--- src/rtl/ps2_poly_synth.sv ---
// ps2_poly_synth: polyphonic square-wave synth driven by a PS/2 scan-code stream.
// Tracks make/break codes, allocates square-wave voices, and mixes them with a
// saturating volume control into a signed sample strobed at a fixed rate.
module ps2_poly_synth #(
   parameter int unsigned      NUM_VOICES = 4,
   parameter int unsigned      HP_W       = 21,
   parameter int unsigned      VOL_W      = 15,
   parameter int unsigned      SAMPLE_W   = 16,
   parameter logic [VOL_W-1:0] VOL_STEP   = VOL_W'('h1FFF),
   parameter logic [VOL_W-1:0] VOL_RESET  = VOL_W'('h3FFF),
   parameter int unsigned      SAMPLE_DIV = 1042
) (
   input  logic                       CLOCK_50,
   input  logic                       reset,
   input  logic [7:0]                 data,
   input  logic                       valid_data,
   input  logic                       vol_up,
   input  logic                       vol_down,
   output logic [7:0]                 lookup_key,
   input  logic [HP_W-1:0]            lookup_hp,
   output logic signed [SAMPLE_W-1:0] square_wave,
   output logic                       wr,
   output logic [NUM_VOICES-1:0]      active_mask,
   output logic [7:0]                 last_key,
   output logic                       dropped
);

   localparam int unsigned VI_W      = (NUM_VOICES > 1) ? $clog2(NUM_VOICES) : 1;
   localparam int unsigned AMP_SHIFT = $clog2(NUM_VOICES);
   localparam int unsigned DIV_W     = (SAMPLE_DIV > 1) ? $clog2(SAMPLE_DIV) : 1;

   localparam logic [VOL_W-1:0] VOL_MAX  = '1;
   localparam logic [DIV_W-1:0] DIV_LAST = DIV_W'(SAMPLE_DIV - 1);

   localparam logic [7:0] CODE_BREAK = 8'hF0;
   localparam logic [7:0] CODE_EXT   = 8'hE0;

   localparam logic [0:0] ST_IDLE  = 1'b0;
   localparam logic [0:0] ST_BREAK = 1'b1;

   logic [0:0]            state, state_nx;
   logic                  make_ev, break_ev;

   logic [7:0]            vkey [NUM_VOICES];
   logic [HP_W-1:0]       vhp  [NUM_VOICES];
   logic [HP_W-1:0]       vcnt [NUM_VOICES];
   logic [NUM_VOICES-1:0] phase;
   logic [NUM_VOICES-1:0] hit_vec;
   logic                  free_found;
   logic [VI_W-1:0]       free_idx;
   logic                  make_ok, alloc, drop;

   logic [VOL_W-1:0]      vol, vol_nx;
   logic [VOL_W-1:0]      amp;
   logic signed [SAMPLE_W-1:0] amp_s, mix;
   logic [DIV_W-1:0]      div;

   // The note table sees the raw byte so its answer is ready in the same cycle.
   assign lookup_key = data;

   // Parser state register.
   always_ff @(posedge CLOCK_50 or posedge reset) begin
      if (reset) state <= ST_IDLE;
      else       state <= state_nx;
   end

   // Parser next state and make/break event decode; E0 prefixes are transparent.
   always_comb begin
      state_nx = state;
      make_ev  = 1'b0;
      break_ev = 1'b0;
      if (valid_data) begin
         case (state)
            ST_IDLE: begin
               if (data == CODE_BREAK)    state_nx = ST_BREAK;
               else if (data != CODE_EXT) make_ev  = 1'b1;
            end
            ST_BREAK: begin
               if (data != CODE_BREAK && data != CODE_EXT) begin
                  break_ev = 1'b1;
                  state_nx = ST_IDLE;
               end
            end
            default: state_nx = ST_IDLE;
         endcase
      end
   end

   // Key match against held voices and lowest-index free voice search.
   always_comb begin
      free_found = 1'b0;
      free_idx   = '0;
      for (int i = 0; i < int'(NUM_VOICES); i++) begin
         hit_vec[i] = active_mask[i] && (vkey[i] == data);
      end
      for (int i = int'(NUM_VOICES) - 1; i >= 0; i--) begin
         if (!active_mask[i]) begin
            free_found = 1'b1;
            free_idx   = VI_W'(i);
         end
      end
   end

   // A mapped key that is not already sounding either gets a voice or is dropped.
   assign make_ok = make_ev && (lookup_hp != '0) && !(|hit_vec);
   assign alloc   = make_ok && free_found;
   assign drop    = make_ok && !free_found;

   // Voice allocation, release and half-period phase counters.
   always_ff @(posedge CLOCK_50 or posedge reset) begin
      if (reset) begin
         active_mask <= '0;
         phase       <= '0;
         for (int i = 0; i < int'(NUM_VOICES); i++) begin
            vkey[i] <= '0;
            vhp[i]  <= '0;
            vcnt[i] <= '0;
         end
      end else begin
         for (int i = 0; i < int'(NUM_VOICES); i++) begin
            if (alloc && free_idx == VI_W'(i)) begin
               active_mask[i] <= 1'b1;
               phase[i]       <= 1'b1;
               vkey[i]        <= data;
               vhp[i]         <= lookup_hp;
               vcnt[i]        <= '0;
            end else if (break_ev && hit_vec[i]) begin
               active_mask[i] <= 1'b0;
               phase[i]       <= 1'b0;
               vcnt[i]        <= '0;
            end else if (active_mask[i]) begin
               if (vcnt[i] == vhp[i] - HP_W'(1)) begin
                  vcnt[i]  <= '0;
                  phase[i] <= ~phase[i];
               end else begin
                  vcnt[i] <= vcnt[i] + HP_W'(1);
               end
            end
         end
      end
   end

   // Display key and overflow pulse.
   always_ff @(posedge CLOCK_50 or posedge reset) begin
      if (reset) begin
         last_key <= 8'h00;
         dropped  <= 1'b0;
      end else begin
         dropped <= drop;
         if (alloc) last_key <= data;
      end
   end

   // Saturating volume update; simultaneous up and down cancel.
   always_comb begin
      vol_nx = vol;
      if (vol_up && !vol_down) begin
         if ((VOL_MAX - vol) < VOL_STEP) vol_nx = VOL_MAX;
         else                            vol_nx = vol + VOL_STEP;
      end else if (vol_down && !vol_up) begin
         if (vol < VOL_STEP) vol_nx = '0;
         else                vol_nx = vol - VOL_STEP;
      end
   end

   // Volume register.
   always_ff @(posedge CLOCK_50 or posedge reset) begin
      if (reset) vol <= VOL_RESET;
      else       vol <= vol_nx;
   end

   // Per-voice amplitude is scaled so a full chord can never overflow the sample.
   assign amp   = vol >> AMP_SHIFT;
   assign amp_s = SAMPLE_W'(amp);

   // Mix: each sounding voice adds +amp or -amp depending on its phase.
   always_comb begin
      mix = '0;
      for (int i = 0; i < int'(NUM_VOICES); i++) begin
         if (active_mask[i]) begin
            if (phase[i]) mix = mix + amp_s;
            else          mix = mix - amp_s;
         end
      end
   end

   // Sample-rate divider: capture the mix and strobe wr once per SAMPLE_DIV cycles.
   always_ff @(posedge CLOCK_50 or posedge reset) begin
      if (reset) begin
         div         <= '0;
         wr          <= 1'b0;
         square_wave <= '0;
      end else if (div == DIV_LAST) begin
         div         <= '0;
         wr          <= 1'b1;
         square_wave <= mix;
      end else begin
         div <= div + DIV_W'(1);
         wr  <= 1'b0;
      end
   end

endmodule

--- config.mk ---
export PLATFORM = ihp-sg13g2
export DESIGN_NAME = ps2_poly_synth
export DESIGN_NICKNAME = d
export VERILOG_FILES = /design/src/rtl/ps2_poly_synth.sv
export SDC_FILE = /design/constraint.sdc
export NUM_CORES = 1
export LEC_CHECK = 0
export BUFFER_PORTS_ARGS = -buffer_cell sg13g2_buf_2
export CELL_PAD_IN_SITES_DETAIL_PLACEMENT = 0
export CELL_PAD_IN_SITES_GLOBAL_PLACEMENT = 1
export CORE_UTILIZATION = 45
export DETAILED_ROUTE_END_ITERATION = 7
export GPL_ROUTABILITY_DRIVEN = 1
export HOLD_SLACK_MARGIN = 0.02
export PLACE_DENSITY_LB_ADDON = 0.25
export REMOVE_ABC_BUFFERS = 1
export SYNTH_ARGS = -nofsm -noshare
export SYNTH_HDL_FRONTEND = slang
export SYNTH_SLANG_ARGS = --single-unit
--- constraint.sdc ---
create_clock -name CLOCK_50 -period 5.5 [get_ports CLOCK_50]
set_input_delay 1.1 -clock CLOCK_50 [delete_from_list [all_inputs] [get_ports CLOCK_50]]
set_output_delay 1.1 -clock CLOCK_50 [all_outputs]
set_load 0.02 [all_outputs]
==> report_table.html, run 1 <==
<table>
<tr><th>Metric</th><th>Value</th></tr>
<tr><th colspan="2">Floorplanning</th></tr>
<tr><td>DIE HEIGHT</td><td>311 um</td></tr>
<tr><td>Initial Util</td><td>45.8%</td></tr>
<tr><td>Area of the die</td><td>96900 um^2</td></tr>
<tr><td>Die boundary width</td><td>311 um</td></tr>
<tr><td>Area of the core</td><td>75000 um^2</td></tr>
<tr><td>Number of core rows</td><td>72</td></tr>
<tr><td>Well Taps</td><td>0</td></tr>
<tr><td>I/O pins</td><td>72</td></tr>
<tr><th colspan="2">Detailed routing</th></tr>
<tr><td>Remaining number of nets flagged by the antenna check after routing</td><td>0</td></tr>
<tr><td>Number of iterations in the first detailed-routing pass</td><td>5</td></tr>
<tr><td>Via count normalized by instance count</td><td>6.72</td></tr>
<tr><td>Vias</td><td>15627</td></tr>
<tr><td>DR WL/cell</td><td>29.2 um</td></tr>
<tr><td>Wire length reported by the detailed router</td><td>67800 um</td></tr>
<tr><td>Iter 0 DRT Violations</td><td>896</td></tr>
<tr><td>Number of remaining DRC errors</td><td>0</td></tr>
<tr><th colspan="2">STA</th></tr>
<tr><td>Number of endpoints with negative hold slack in the final report</td><td>0</td></tr>
<tr><td>Final setup violating endpoints</td><td>0</td></tr>
<tr><td>Fmax achieved</td><td>225 MHz</td></tr>
<tr><td>Post-layout minimum cycle time</td><td>4.45 ns</td></tr>
<tr><td>Count of final max-slew check failures</td><td>0</td></tr>
<tr><td>Final setup margin</td><td>1.05 ns</td></tr>
<tr><td>Pins over their fanout limit</td><td>0</td></tr>
<tr><td>Crit share post-route</td><td>81.0%</td></tr>
<tr><td>Fin Clk Skew</td><td>0.0218 ns</td></tr>
<tr><td>Max-slew headroom at the worst pin</td><td>69.9%</td></tr>
<tr><td>Slew at the pin closest to its max-slew limit</td><td>0.754 ns</td></tr>
<tr><td>Unrepaired setup endpoints after global routing</td><td>no</td></tr>
<tr><th colspan="2">Logic synthesis</th></tr>
<tr><td>Portion of synthesized cell area occupied by the leading cell type</td><td>37.2%</td></tr>
<tr><td>Cell Area, Synth</td><td>34300 um^2</td></tr>
<tr><td>Primary flip-flop cell chosen by synthesis mapping</td><td>dfrbpq_1</td></tr>
<tr><td>Sequential share of the synthesized area</td><td>37.2%</td></tr>
<tr><td>Yosys synthesis warning count</td><td>1</td></tr>
<tr><td>Share of cell area taken by muxes after synthesis</td><td>8.83%</td></tr>
<tr><td>Most common cell in the netlist</td><td>dfrbpq_1</td></tr>
<tr><td>Simple logic cell fraction of the synthesized area</td><td>22.9%</td></tr>
<tr><td>FF+latch count, synth</td><td>261</td></tr>
<tr><td>Compound-gate portion of the synthesized area</td><td>11.7%</td></tr>
<tr><td>Most frequent cells after synthesis</td><td>dfrbpq_1, buf_1, nor2_1</td></tr>
<tr><td>Avg Synthesized Cell Area</td><td>14.6 um^2</td></tr>
<tr><td>Parity-gate share of the synthesized area counting xor and xnor cells</td><td>10.3%</td></tr>
<tr><td>Dominant cells by area after synthesis</td><td>dfrbpq_1, mux2_1, xnor2_1</td></tr>
<tr><td>Cell taking the most area after synthesis</td><td>dfrbpq_1</td></tr>
<tr><td>Main combinational cell family by area after synthesis</td><td>simple AND/OR/NAND/NOR gates</td></tr>
<tr><td>Number of distinct library cells after synthesis</td><td>37</td></tr>
<tr><td>Post-synthesis cell count</td><td>2346</td></tr>
<tr><th colspan="2">GRT</th></tr>
<tr><td>Initial antenna violation count</td><td>0</td></tr>
<tr><td>GR Util Metal4</td><td>0.114%</td></tr>
<tr><td>First-pass GRT wire length</td><td>106000 um</td></tr>
<tr><td>Metal2 Usage GRT</td><td>22.6%</td></tr>
<tr><td>Most utilized layer in the global route result</td><td>Metal2</td></tr>
<tr><td>Maximum number of pins on one net before global-route repair</td><td>9</td></tr>
<tr><td>Total track usage</td><td>9.03%</td></tr>
<tr><td>Vias in the first global route</td><td>15641</td></tr>
<tr><td>GR Layer Usage Metal3</td><td>14.2%</td></tr>
<tr><td>Final global-route overflow total</td><td>0</td></tr>
<tr><th colspan="2">Clock tree</th></tr>
<tr><td>Number of sinks on the clock net</td><td>261</td></tr>
<tr><td>Deepest clock path buffer count</td><td>3</td></tr>
<tr><td>TritonCTS clock tree</td><td>done</td></tr>
<tr><td>Hold_buf cts</td><td>0</td></tr>
<tr><td>Setup Fix Bufs, Post-CTS</td><td>0</td></tr>
<tr><td>Number of buffers added by the clock tree synthesis step</td><td>42</td></tr>
<tr><td># H-tree levels</td><td>3</td></tr>
<tr><td>Latest clock arrival within the worst-skew pair</td><td>0.33 ns</td></tr>
<tr><td>Number of instances resized during post-cts repair</td><td>0</td></tr>
<tr><td>Clock tree root buffer cell</td><td>buf_8</td></tr>
<tr><td>Clock-pin slew on the worst setup and hold paths</td><td>0.03 ns</td></tr>
<tr><th colspan="2">Setup path</th></tr>
<tr><td>Worst-path fanout max</td><td>7</td></tr>
<tr><td>Kind of launch point of the worst setup path</td><td>input pin</td></tr>
<tr><td>Crit path capture type</td><td>flip-flop</td></tr>
<tr><td>Arrival @ worst endpoint</td><td>4.64 ns</td></tr>
<tr><td>Start-to-end type of the worst setup path</td><td>in2reg</td></tr>
<tr><td>Critical path required time</td><td>5.69 ns</td></tr>
<tr><th colspan="2">Outcome</th></tr>
<tr><td>Result of the run</td><td>finished, final reports clean</td></tr>
<tr><th colspan="2">Placement</th></tr>
<tr><td>Weighted congestion reported at the end of routability-driven placement</td><td>0.522</td></tr>
<tr><td>Worst setup slack after placement</td><td>0.756 ns</td></tr>
<tr><td>Estimated wirelength of the detail-placed design</td><td>53500 um</td></tr>
<tr><td>Port Buf Inserts</td><td>71</td></tr>
<tr><th colspan="2">Finish</th></tr>
<tr><td>Ratio of cells with drive above 1 in the final layout</td><td>5.90%</td></tr>
<tr><td>Antenna diode count</td><td>0</td></tr>
<tr><td>Filler Cells Inserted</td><td>4420</td></tr>
<tr><td>Growth of design area from synthesis to finish</td><td>3.40%</td></tr>
<tr><td>Final #Nets</td><td>2351</td></tr>
<tr><th colspan="2">Worst hold path</th></tr>
<tr><td>Type of the worst min-delay path</td><td>reg2reg</td></tr>
<tr><th colspan="2">Run</th></tr>
<tr><td>Number of maximum-capacitance constraint violations</td><td>0</td></tr>
</table>
==> metrics by stage <==
step | util, % | instances | instance area (um^2) | hold slack [ns] | TNS [ns]
after floorplan | - | 2034 | 31600 | 0.269 | -56.49
after CTS | 47.3 | 2324 | 35500 | 0.285 | 0
after global placement | 44.6 | 2273 | 33500 | 0.277 | 0
after global routing | 47.3 | 2324 | 35500 | 0.302 | 0
final | 47.3 | 2324 | 35500 | 0.280 | 0
after detailed placement | 44.6 | 2273 | 33500 | 0.278 | 0
==> area by class of cell <==
class | count | area, um^2 | share of cell area [%]
Sequential cell | 261 | 12800 | 36.0
Inverter | 66 | 365 | 1.03
Clock inverter | 2 | 12.7 | 0.0358
Clock buffer | 49 | 2030 | 5.71
Multi-Input combinational cell | 1707 | 18400 | 52.0
Timing Repair Buffer | 239 | 1860 | 5.25
==> metal layers <==
metal	vias to the layer above	routed length [um]
Metal1	8022	-
Metal2	7259	35900
Metal3	346	29700
Metal4	0	2140
Metal5	-	0
==> kinds of logic after synthesis <==
| family | count (synthesis) |
|---|---|
| AO/OA/AOI/OAI | 405 |
| flip-flops | 261 |
| AND/OR/NAND/NOR | 892 |
| XOR/XNOR | 243 |
| multiplexers | 167 |
| buffers and inverters | 378 |
==> registers in the layout (all words and copies together) (netlist names) <==
signal       cells
wr               1
vol             15
dropped          1
last_key         8
active_mask      4
phase            4
vkey            32
div             11
vhp             84
square_wave     16
vcnt            84
state            1
==> worst paths after layout <==
kind,startpoint,to,slack [ns],depth (start not counted)
setup / recovery,data[7],vcnt[41],1.05,22
min in group asynchronous,reset,vcnt[43],1.42,3
hold / removal,square_wave[15],square_wave[15],0.28,2
hold reg to reg,square_wave[15],square_wave[15],0.28,2
max in group asynchronous,reset,div[4],3.10,7
setup reg to reg,vol[5],square_wave[13],1.17,20
==> worst max-delay path, cell delays in order <==
cell and delay (ns):
buf_2 0.09, buf_1 0.14, nand3b_1 0.07, nor4_1 0.04, nor2b_1 0.12, nor2b_1 0.14, nand4_1 0.17, nor3_1 0.35
a21o_1 0.27, nand4_1 0.27, or3_1 0.21, nor2_1 0.16, and4_1 0.25, nand3_1 0.17, nor2_1 0.16, nand3_1 0.15
nor2_1 0.17, nand3_1 0.15, nor2_1 0.15, nand3_1 0.13, xor2_1 0.12, nor2_1 0.05
==> cell usage in the layout (no fill, tap or decap), types with 32 or more instances in the layout <==
| cell type | instances |
|---|---|
| o21ai_1 | 203 |
| nand2_1 | 182 |
| a21oi_1 | 103 |
| xnor2_1 | 166 |
| dfrbpq_1 | 261 |
| buf_1 | 168 |
| nand3_1 | 82 |
| a21o_1 | 32 |
| nor3_1 | 68 |
| mux2_1 | 167 |
| nor2b_1 | 61 |
| and2_1 | 65 |
| nand2b_1 | 51 |
| inv_1 | 66 |
| nor4_1 | 52 |
| a22oi_1 | 38 |
| xor2_1 | 77 |
| nor2_1 | 204 |
| nand4_1 | 38 |
| buf_2 | 71 |
| buf_16 | 40 |
Power of run 1 is left out: the tool's default activity adds up to more than one toggle a clock period on the data nets, which glitch-free logic cannot reach.
==> run 2: changes to the inputs <==
--- a/config.mk
+++ b/config.mk
@@ -5,6 +5,7 @@
 export SDC_FILE = /design/constraint.sdc
 export NUM_CORES = 1
 export LEC_CHECK = 0
+export ABC_AREA = 1
 export BUFFER_PORTS_ARGS = -buffer_cell sg13g2_buf_2
 export CELL_PAD_IN_SITES_DETAIL_PLACEMENT = 0
 export CELL_PAD_IN_SITES_GLOBAL_PLACEMENT = 1
==> constraint.sdc (replaced) <==
create_clock -name CLOCK_50 -period 3.9 [get_ports CLOCK_50]
set_input_delay 0.78 -clock CLOCK_50 [delete_from_list [all_inputs] [get_ports CLOCK_50]]
set_output_delay 0.78 -clock CLOCK_50 [all_outputs]
set_load 0.02 [all_outputs]
==> run 2 against run 1 <==
  * Routed wire length decreased by 8.6%
  * Die area decreased by 4.6%
  * First-iteration DRC count shrank 17%
  * Register-to-register slack lost 0.73 ns
  * Global-route usage is 0.24 points lower
  * Cell area is 3.9% lower
  * Synthesized area down 5.2%
  * Critical path depth rose by 18
==> report_table.html, run 2 <==
<table>
<tr><th>Metric</th><th>Value</th></tr>
<tr><th colspan="2">GRT</th></tr>
<tr><td>Initial antenna violation count</td><td>0</td></tr>
<tr><td>Vias in the first global route</td><td>15157</td></tr>
<tr><td>Maximum number of pins on one net before global-route repair</td><td>9</td></tr>
<tr><td>Total track usage</td><td>8.78%</td></tr>
<tr><td>First-pass GRT wire length</td><td>98400 um</td></tr>
<tr><td>Final global-route overflow total</td><td>0</td></tr>
<tr><th colspan="2">Logic synthesis</th></tr>
<tr><td>Primary flip-flop cell chosen by synthesis mapping</td><td>dfrbpq_1</td></tr>
<tr><td>Number of distinct library cells after synthesis</td><td>36</td></tr>
<tr><td>Yosys synthesis warning count</td><td>1</td></tr>
<tr><td>Sequential share of the synthesized area</td><td>39.3%</td></tr>
<tr><td>Simple logic cell fraction of the synthesized area</td><td>28.4%</td></tr>
<tr><td>Dominant cells by area after synthesis</td><td>dfrbpq_1, xnor2_1, nand2_1</td></tr>
<tr><td>Portion of synthesized cell area occupied by the leading cell type</td><td>39.3%</td></tr>
<tr><td>Post-synthesis cell count</td><td>2383</td></tr>
<tr><td>Compound-gate portion of the synthesized area</td><td>9.88%</td></tr>
<tr><td>Cell Area, Synth</td><td>32500 um^2</td></tr>
<tr><td>Cell taking the most area after synthesis</td><td>dfrbpq_1</td></tr>
<tr><td>Parity-gate share of the synthesized area counting xor and xnor cells</td><td>9.95%</td></tr>
<tr><td>Share of cell area taken by muxes after synthesis</td><td>0%</td></tr>
<tr><td>FF+latch count, synth</td><td>261</td></tr>
<tr><td>Main combinational cell family by area after synthesis</td><td>simple AND/OR/NAND/NOR gates</td></tr>
<tr><td>Most common cell in the netlist</td><td>nand2_1</td></tr>
<tr><td>Avg Synthesized Cell Area</td><td>13.7 um^2</td></tr>
<tr><td>Most frequent cells after synthesis</td><td>nand2_1, nor2_1, dfrbpq_1</td></tr>
<tr><th colspan="2">Placement</th></tr>
<tr><td>DP Area</td><td>32000 um^2</td></tr>
<tr><td>Weighted congestion reported at the end of routability-driven placement</td><td>0.491</td></tr>
<tr><td>Estimated wirelength of the detail-placed design</td><td>49800 um</td></tr>
<tr><td>Port Buf Inserts</td><td>71</td></tr>
<tr><th colspan="2">Floorplanning</th></tr>
<tr><td>Area of the die</td><td>92400 um^2</td></tr>
<tr><td>Number of core rows</td><td>70</td></tr>
<tr><td>Area of the core</td><td>71000 um^2</td></tr>
<tr><td>I/O pins</td><td>72</td></tr>
<tr><td>Initial Util</td><td>45.8%</td></tr>
<tr><td>DIE HEIGHT</td><td>304 um</td></tr>
<tr><td>Die boundary width</td><td>304 um</td></tr>
<tr><td>Well Taps</td><td>0</td></tr>
<tr><th colspan="2">Detailed routing</th></tr>
<tr><td>WL Metal2</td><td>32500 um</td></tr>
<tr><td>Via count normalized by instance count</td><td>5.91</td></tr>
<tr><td>Number of remaining DRC errors</td><td>0</td></tr>
<tr><td>Number of iterations in the first detailed-routing pass</td><td>4</td></tr>
<tr><td>Length of routed Metal3 wiring</td><td>28600 um</td></tr>
<tr><td>Highest routing layer actually used</td><td>Metal4</td></tr>
<tr><td>Remaining number of nets flagged by the antenna check after routing</td><td>0</td></tr>
<tr><td>Iter 0 DRT Violations</td><td>742</td></tr>
<tr><td>Vias</td><td>14819</td></tr>
<tr><td>Routed Metal4 length</td><td>926 um</td></tr>
<tr><td>Wire length reported by the detailed router</td><td>62000 um</td></tr>
<tr><td>DR WL/cell</td><td>24.7 um</td></tr>
<tr><th colspan="2">Outcome</th></tr>
<tr><td>Result of the run</td><td>finished, final reports clean</td></tr>
<tr><th colspan="2">Finish</th></tr>
<tr><td>Final #Nets</td><td>2537</td></tr>
<tr><td>Final Instance Area</td><td>34100 um^2</td></tr>
<tr><td>Ratio of cells with drive above 1 in the final layout</td><td>11.8%</td></tr>
<tr><td>Commonest non-fill, non-tap cell in the layout</td><td>nand2_1</td></tr>
<tr><td>Largest registers</td><td>vcnt: 84 flops, vhp: 84 flops, vkey: 32 flops</td></tr>
<tr><td>Antenna diode count</td><td>0</td></tr>
<tr><td>Growth of design area from synthesis to finish</td><td>4.81%</td></tr>
<tr><td>Most used cells in the layout excluding fill and tap cells</td><td>nand2_1, nor2_1, dfrbpq_1, inv_1, xnor2_1</td></tr>
<tr><th colspan="2">STA</th></tr>
<tr><td>Fin Clk Skew</td><td>0.0194 ns</td></tr>
<tr><td>Max-slew headroom at the worst pin</td><td>72.1%</td></tr>
<tr><td>Fmax achieved</td><td>289 MHz</td></tr>
<tr><td>Pins over their fanout limit</td><td>0</td></tr>
<tr><td>Unrepaired setup endpoints after global routing</td><td>no</td></tr>
<tr><td>Post-layout minimum cycle time</td><td>3.46 ns</td></tr>
<tr><td>Fin Hold WS</td><td>0.271 ns</td></tr>
<tr><td>Count of final max-slew check failures</td><td>0</td></tr>
<tr><td>Slew at the pin closest to its max-slew limit</td><td>0.699 ns</td></tr>
<tr><td>Crit share post-route</td><td>88.7%</td></tr>
<tr><td>Number of endpoints with negative hold slack in the final report</td><td>0</td></tr>
<tr><td>Final setup violating endpoints</td><td>0</td></tr>
<tr><th colspan="2">Setup path</th></tr>
<tr><td>Biggest cell delay along the critical path</td><td>0.21 ns</td></tr>
<tr><td>Worst Path Buf+Inv</td><td>18</td></tr>
<tr><td>Arrival @ worst endpoint</td><td>3.65 ns</td></tr>
<tr><td>Crit path capture type</td><td>flip-flop</td></tr>
<tr><td>Crit path top cell by count</td><td>inv_1</td></tr>
<tr><td>Critical path required time</td><td>4.10 ns</td></tr>
<tr><td>Worst-path fanout max</td><td>7</td></tr>
<tr><td>Slowest cell on the critical path</td><td>dfrbpq_1</td></tr>
<tr><td>Kind of cell adding the most delay to the critical path</td><td>simple AND/OR/NAND/NOR gates</td></tr>
<tr><td>Kind of launch point of the worst setup path</td><td>flip-flop</td></tr>
<tr><td>Start-to-end type of the worst setup path</td><td>reg2reg</td></tr>
<tr><td>Flop2flop setup slack</td><td>0.44 ns</td></tr>
<tr><th colspan="2">Power</th></tr>
<tr><td>Leakage component of the power</td><td>2.46 uW</td></tr>
<tr><td>Ratio of total power to cell area</td><td>380 nW/um^2</td></tr>
<tr><td>Max IR drop VDD</td><td>10.6 mV</td></tr>
<tr><th colspan="2">Clock tree</th></tr>
<tr><td>Number of sinks on the clock net</td><td>261</td></tr>
<tr><td>Latest clock arrival within the worst-skew pair</td><td>0.33 ns</td></tr>
<tr><td># H-tree levels</td><td>3</td></tr>
<tr><td>Clock tree root buffer cell</td><td>buf_8</td></tr>
<tr><td>TritonCTS clock tree</td><td>done</td></tr>
<tr><td>Deepest clock path buffer count</td><td>3</td></tr>
<tr><td>Clock-pin slew on the worst setup and hold paths</td><td>0.03 ns</td></tr>
<tr><td>Number of buffers added by the clock tree synthesis step</td><td>42</td></tr>
<tr><th colspan="2">Worst hold path</th></tr>
<tr><td>Type of the worst min-delay path</td><td>reg2reg</td></tr>
<tr><th colspan="2">Run</th></tr>
<tr><td>Number of maximum-capacitance constraint violations</td><td>0</td></tr>
</table>
run 2: cell types whose count changed in the layout (fill, tap and decap cells not counted), sizes merged, moves of 31 or more:
cell and delta:
nor2 +116, and2 -52, nand2 +234, nor4 -36, mux2 -167, a22oi -31
inv +238, xor2 -49, nor3 +36
run 2: report_power, final:
part / internal, uW / switching, uW
Combinational: 2280 / 3390
Clock: 1670 / 856
Sequential: 4380 / 369
Total: 8330 / 4620
run 2: logic make-up after synthesis:
| family | Yosys count |
|---|---|
| buffers and inverters | 453 |
| AO/OA/AOI/OAI | 342 |
| AND/OR/NAND/NOR | 1104 |
| XOR/XNOR | 223 |
| flip-flops | 261 |
run 2: metrics by stage:
stage / worst slack (ns) / instances / power [uW] / TNS, ns / utilization, %
finish: 0.441 / 2509 / 12900 / 0 / 48.0
global route: 0.0132 / 2509 / 13800 / 0 / 48.0
CTS: 0.358 / 2504 / 12900 / 0 / 48.0
detailed placement: 0.164 / 2454 / 10400 / 0 / 45.1
global placement: 0.263 / 2454 / 10300 / 0 / 45.1
floorplan: -1.50 / 2236 / 9310 / -392.65 / -
run 2: timing repair:
action / in CTS / in global routing
setup buffers: 0 / 5
hold buffers: 0 / 0
gates resized for setup: 0 / 3
endpoints found under the setup margin: 0 / 17
run 2: cell type report:
cell class | instances | area [um^2]
Clock buffer | 50 | 2050
Fill cell | 4297 | 36900
Inverter | 306 | 1810
Multi-Input combinational cell | 1669 | 15700
Sequential cell | 261 | 12800
Timing Repair Buffer | 223 | 1750
run 2: final timing paths:
path / startpoint / endpoint / cells after the start
hold / removal: div[0] / div[0] / 1
setup / recovery: vhp[0] / vcnt[9] / 40
max in group asynchronous: reset / vhp[1] / 6
setup reg to reg: vhp[0] / vcnt[9] / 40
hold reg to reg: div[0] / div[0] / 1
min in group asynchronous: reset / vcnt[79] / 2
run 2: per-layer routing:
metal / vias up / global-route usage, %
Metal5: - / 0
Metal2: 6683 / 20.9
Metal1: 7956 / -
Metal3: 180 / 14.8
Metal4: 0 / 0
Power figures use the tool's default switching activity.
==> run 3: changes to the inputs <==
--- a/config.mk
+++ b/config.mk
@@ -9,6 +9,7 @@
 export BUFFER_PORTS_ARGS = -buffer_cell sg13g2_buf_2
 export CELL_PAD_IN_SITES_DETAIL_PLACEMENT = 0
 export CELL_PAD_IN_SITES_GLOBAL_PLACEMENT = 1
+export CORE_MARGIN = 17
 export CORE_UTILIZATION = 45
 export DETAILED_ROUTE_END_ITERATION = 7
 export GPL_ROUTABILITY_DRIVEN = 1
==> run 3 against run 2 <==
  * First-iteration DRC count fell by 6.2%
  * Largest power group unchanged
  * Clock skew grew 0.0043 ns
  * Critical path type unchanged
  * Core utilization is 0.11 points higher
  * Largest cell class unchanged
  * Highest routed layer unchanged
  * Sequential power about the same
==> report_table.html, run 3 (synthesis results as in run 2) <==
<table>
<tr><th>Metric</th><th>Value</th></tr>
<tr><th colspan="2">Setup path</th></tr>
<tr><td>Kind of cell adding the most delay to the critical path</td><td>simple AND/OR/NAND/NOR gates</td></tr>
<tr><td>Critical path required time</td><td>4.10 ns</td></tr>
<tr><td>Worst-path fanout max</td><td>7</td></tr>
<tr><td>Number of cells traversed by the worst register-to-register path</td><td>29</td></tr>
<tr><td>Arrival @ worst endpoint</td><td>3.74 ns</td></tr>
<tr><td>Biggest cell delay along the critical path</td><td>0.30 ns</td></tr>
<tr><td>Number of cells on the critical path</td><td>29</td></tr>
<tr><td>Start-to-end type of the worst setup path</td><td>reg2reg</td></tr>
<tr><td>Slowest cell on the critical path</td><td>dfrbpq_1</td></tr>
<tr><td>Crit path top cell by count</td><td>nand2_2</td></tr>
<tr><td>Worst Path Buf+Inv</td><td>2</td></tr>
<tr><td>Kind of launch point of the worst setup path</td><td>flip-flop</td></tr>
<tr><td>Crit path capture type</td><td>flip-flop</td></tr>
<tr><th colspan="2">Detailed routing</th></tr>
<tr><td>Length of routed Metal3 wiring</td><td>29000 um</td></tr>
<tr><td>Remaining number of nets flagged by the antenna check after routing</td><td>0</td></tr>
<tr><td>WL Metal2</td><td>32000 um</td></tr>
<tr><td>Via count normalized by instance count</td><td>5.90</td></tr>
<tr><td>Routed Metal4 length</td><td>1050 um</td></tr>
<tr><td>DR WL/cell</td><td>24.6 um</td></tr>
<tr><td>Number of iterations in the first detailed-routing pass</td><td>4</td></tr>
<tr><td>Iter 0 DRT Violations</td><td>696</td></tr>
<tr><td>Wire length reported by the detailed router</td><td>62100 um</td></tr>
<tr><td>Vias</td><td>14872</td></tr>
<tr><td>Number of remaining DRC errors</td><td>0</td></tr>
<tr><th colspan="2">STA</th></tr>
<tr><td>Sum Neg Setup Slack</td><td>0 ns</td></tr>
<tr><td>Final setup margin</td><td>0.358 ns</td></tr>
<tr><td>Fmax achieved</td><td>282 MHz</td></tr>
<tr><td>Max-slew headroom at the worst pin</td><td>73.7%</td></tr>
<tr><td>Slew at the pin closest to its max-slew limit</td><td>0.659 ns</td></tr>
<tr><td>Post-layout minimum cycle time</td><td>3.54 ns</td></tr>
<tr><td>Pins over their fanout limit</td><td>0</td></tr>
<tr><td>Count of final max-slew check failures</td><td>0</td></tr>
<tr><td>Crit share post-route</td><td>90.8%</td></tr>
<tr><td>Number of endpoints with negative hold slack in the final report</td><td>0</td></tr>
<tr><td>Final setup violating endpoints</td><td>0</td></tr>
<tr><td>Fin Clk Skew</td><td>0.0237 ns</td></tr>
<tr><th colspan="2">Floorplanning</th></tr>
<tr><td>Number of core rows</td><td>70</td></tr>
<tr><td>Area of the die</td><td>91800 um^2</td></tr>
<tr><td>DIE HEIGHT</td><td>303 um</td></tr>
<tr><td>I/O pins</td><td>72</td></tr>
<tr><td>Initial Util</td><td>45.8%</td></tr>
<tr><td>Area of the core</td><td>71000 um^2</td></tr>
<tr><td>Well Taps</td><td>0</td></tr>
<tr><td>Die boundary width</td><td>303 um</td></tr>
<tr><th colspan="2">Worst hold path</th></tr>
<tr><td>Hold Crit Depth</td><td>1</td></tr>
<tr><td>Type of the worst min-delay path</td><td>reg2reg</td></tr>
<tr><th colspan="2">Placement</th></tr>
<tr><td>Weighted congestion reported at the end of routability-driven placement</td><td>0.489</td></tr>
<tr><td>Worst setup slack after placement</td><td>0.130 ns</td></tr>
<tr><td>Estimated wirelength of the detail-placed design</td><td>49600 um</td></tr>
<tr><td>DP Area</td><td>32000 um^2</td></tr>
<tr><td>Port Buf Inserts</td><td>71</td></tr>
<tr><th colspan="2">Power</th></tr>
<tr><td>Switching share of total power</td><td>35.4%</td></tr>
<tr><td>Comb power frac</td><td>43.7%</td></tr>
<tr><td>Share of power burned in the clock network</td><td>19.5%</td></tr>
<tr><td>Internal power component</td><td>8340 uW</td></tr>
<tr><td>Reported net switching power</td><td>4570 uW</td></tr>
<tr><td>Total power draw</td><td>12900 uW</td></tr>
<tr><td>Max IR drop VDD</td><td>16.9 mV</td></tr>
<tr><td>Ratio of total power to cell area</td><td>378 nW/um^2</td></tr>
<tr><td>Leakage component of the power</td><td>2.45 uW</td></tr>
<tr><td>Power share of the sequential group</td><td>36.8%</td></tr>
<tr><th colspan="2">GRT</th></tr>
<tr><td>First-pass GRT wire length</td><td>97300 um</td></tr>
<tr><td>Maximum number of pins on one net before global-route repair</td><td>9</td></tr>
<tr><td>Vias in the first global route</td><td>14882</td></tr>
<tr><td>Initial antenna violation count</td><td>0</td></tr>
<tr><td>Total track usage</td><td>8.78%</td></tr>
<tr><td>Final global-route overflow total</td><td>0</td></tr>
<tr><th colspan="2">Finish</th></tr>
<tr><td>Growth of design area from synthesis to finish</td><td>5.05%</td></tr>
<tr><td>Final Instance Area</td><td>34200 um^2</td></tr>
<tr><td>Commonest non-fill, non-tap cell in the layout</td><td>nand2_1</td></tr>
<tr><td>Final #Nets</td><td>2548</td></tr>
<tr><td>Ratio of cells with drive above 1 in the final layout</td><td>11.7%</td></tr>
<tr><td>Antenna diode count</td><td>0</td></tr>
<tr><td>Largest registers</td><td>vcnt: 84 flops, vhp: 84 flops, vkey: 32 flops</td></tr>
<tr><td>Core utilization of the finished layout</td><td>48.1%</td></tr>
<tr><td>Most used cells in the layout excluding fill and tap cells</td><td>nand2_1, nor2_1, dfrbpq_1, inv_1, xnor2_1</td></tr>
<tr><th colspan="2">Outcome</th></tr>
<tr><td>Result of the run</td><td>finished, final reports clean</td></tr>
<tr><th colspan="2">Clock tree</th></tr>
<tr><td>Deepest clock path buffer count</td><td>3</td></tr>
<tr><td>Number of sinks on the clock net</td><td>261</td></tr>
<tr><td>Latest clock arrival within the worst-skew pair</td><td>0.33 ns</td></tr>
<tr><td>Clock tree root buffer cell</td><td>buf_8</td></tr>
<tr><td>TritonCTS clock tree</td><td>done</td></tr>
<tr><td>Number of buffers added by the clock tree synthesis step</td><td>42</td></tr>
<tr><td># H-tree levels</td><td>3</td></tr>
<tr><td>Clock-pin slew on the worst setup and hold paths</td><td>0.03 ns</td></tr>
<tr><td>Hold_buf cts</td><td>0</td></tr>
<tr><th colspan="2">Run</th></tr>
<tr><td>Number of maximum-capacitance constraint violations</td><td>0</td></tr>
</table>
==> run 3: final cells by class <==
type	count	area (um^2)
sequential	261	12800
fill	4330	36800
inverter	306	1810
multi-input combinational	1669	15700
timing repair buffer	234	1830
clock buffer	50	2050
==> run 3: worst reg2reg max path: cells and delay by family (launching register included) <==
kind | cells | stage delay [ns]
buffers and inverters | 2 | 0.09
DFF | 1 | 0.30
and+or+nand+nor | 20 | 1.98
xor gates and xnor gates | 4 | 0.63
AOI/OAI and AO/OA | 3 | 0.43
==> run 3: power by group through the flow <==
stage	logic, uW	registers (uW)	clock network, uW
2_1_floorplan	4540	4770	0
3_3_place_gp	5450	4770	0
3_5_place_dp	5570	4770	0
4_1_cts	5590	4750	2550
5_1_grt	6330	4810	2650
6_report	5640	4750	2520
==> run 3: per-stage QoR <==
| step | hold slack, ns | instances |
|---|---|---|
| global route | 0.294 | 2520 |
| floorplan | 0.246 | 2236 |
| detailed placement | 0.264 | 2455 |
| CTS | 0.271 | 2505 |
| global placement | 0.257 | 2455 |
| finish | 0.270 | 2520 |
==> run 3: worst paths after layout <==
kind / startpoint / endpoint / slack, ns
max: vol[2] / square_wave[14] / 0.36
min: div[0] / div[0] / 0.27
max reg2reg: vol[2] / square_wave[14] / 0.36
min reg2reg: div[0] / div[0] / 0.27
max in group asynchronous: reset / vcnt[19] / 2.10
min in group asynchronous: reset / vkey[1] / 0.79
==> run 3: per-layer routing <==
layer,vias up,GRT usage [%],part of all wire (%)
Metal1,7977,-,-
Metal4,0,0.0416,1.7
Metal2,6712,20.6,52
Metal5,-,0,0
Metal3,183,15.0,47
==> run 3: what timing repair did <==
item,CTS,global route
gates resized for setup,0,3
setup buffers,0,15
endpoints found under the setup margin,0,39
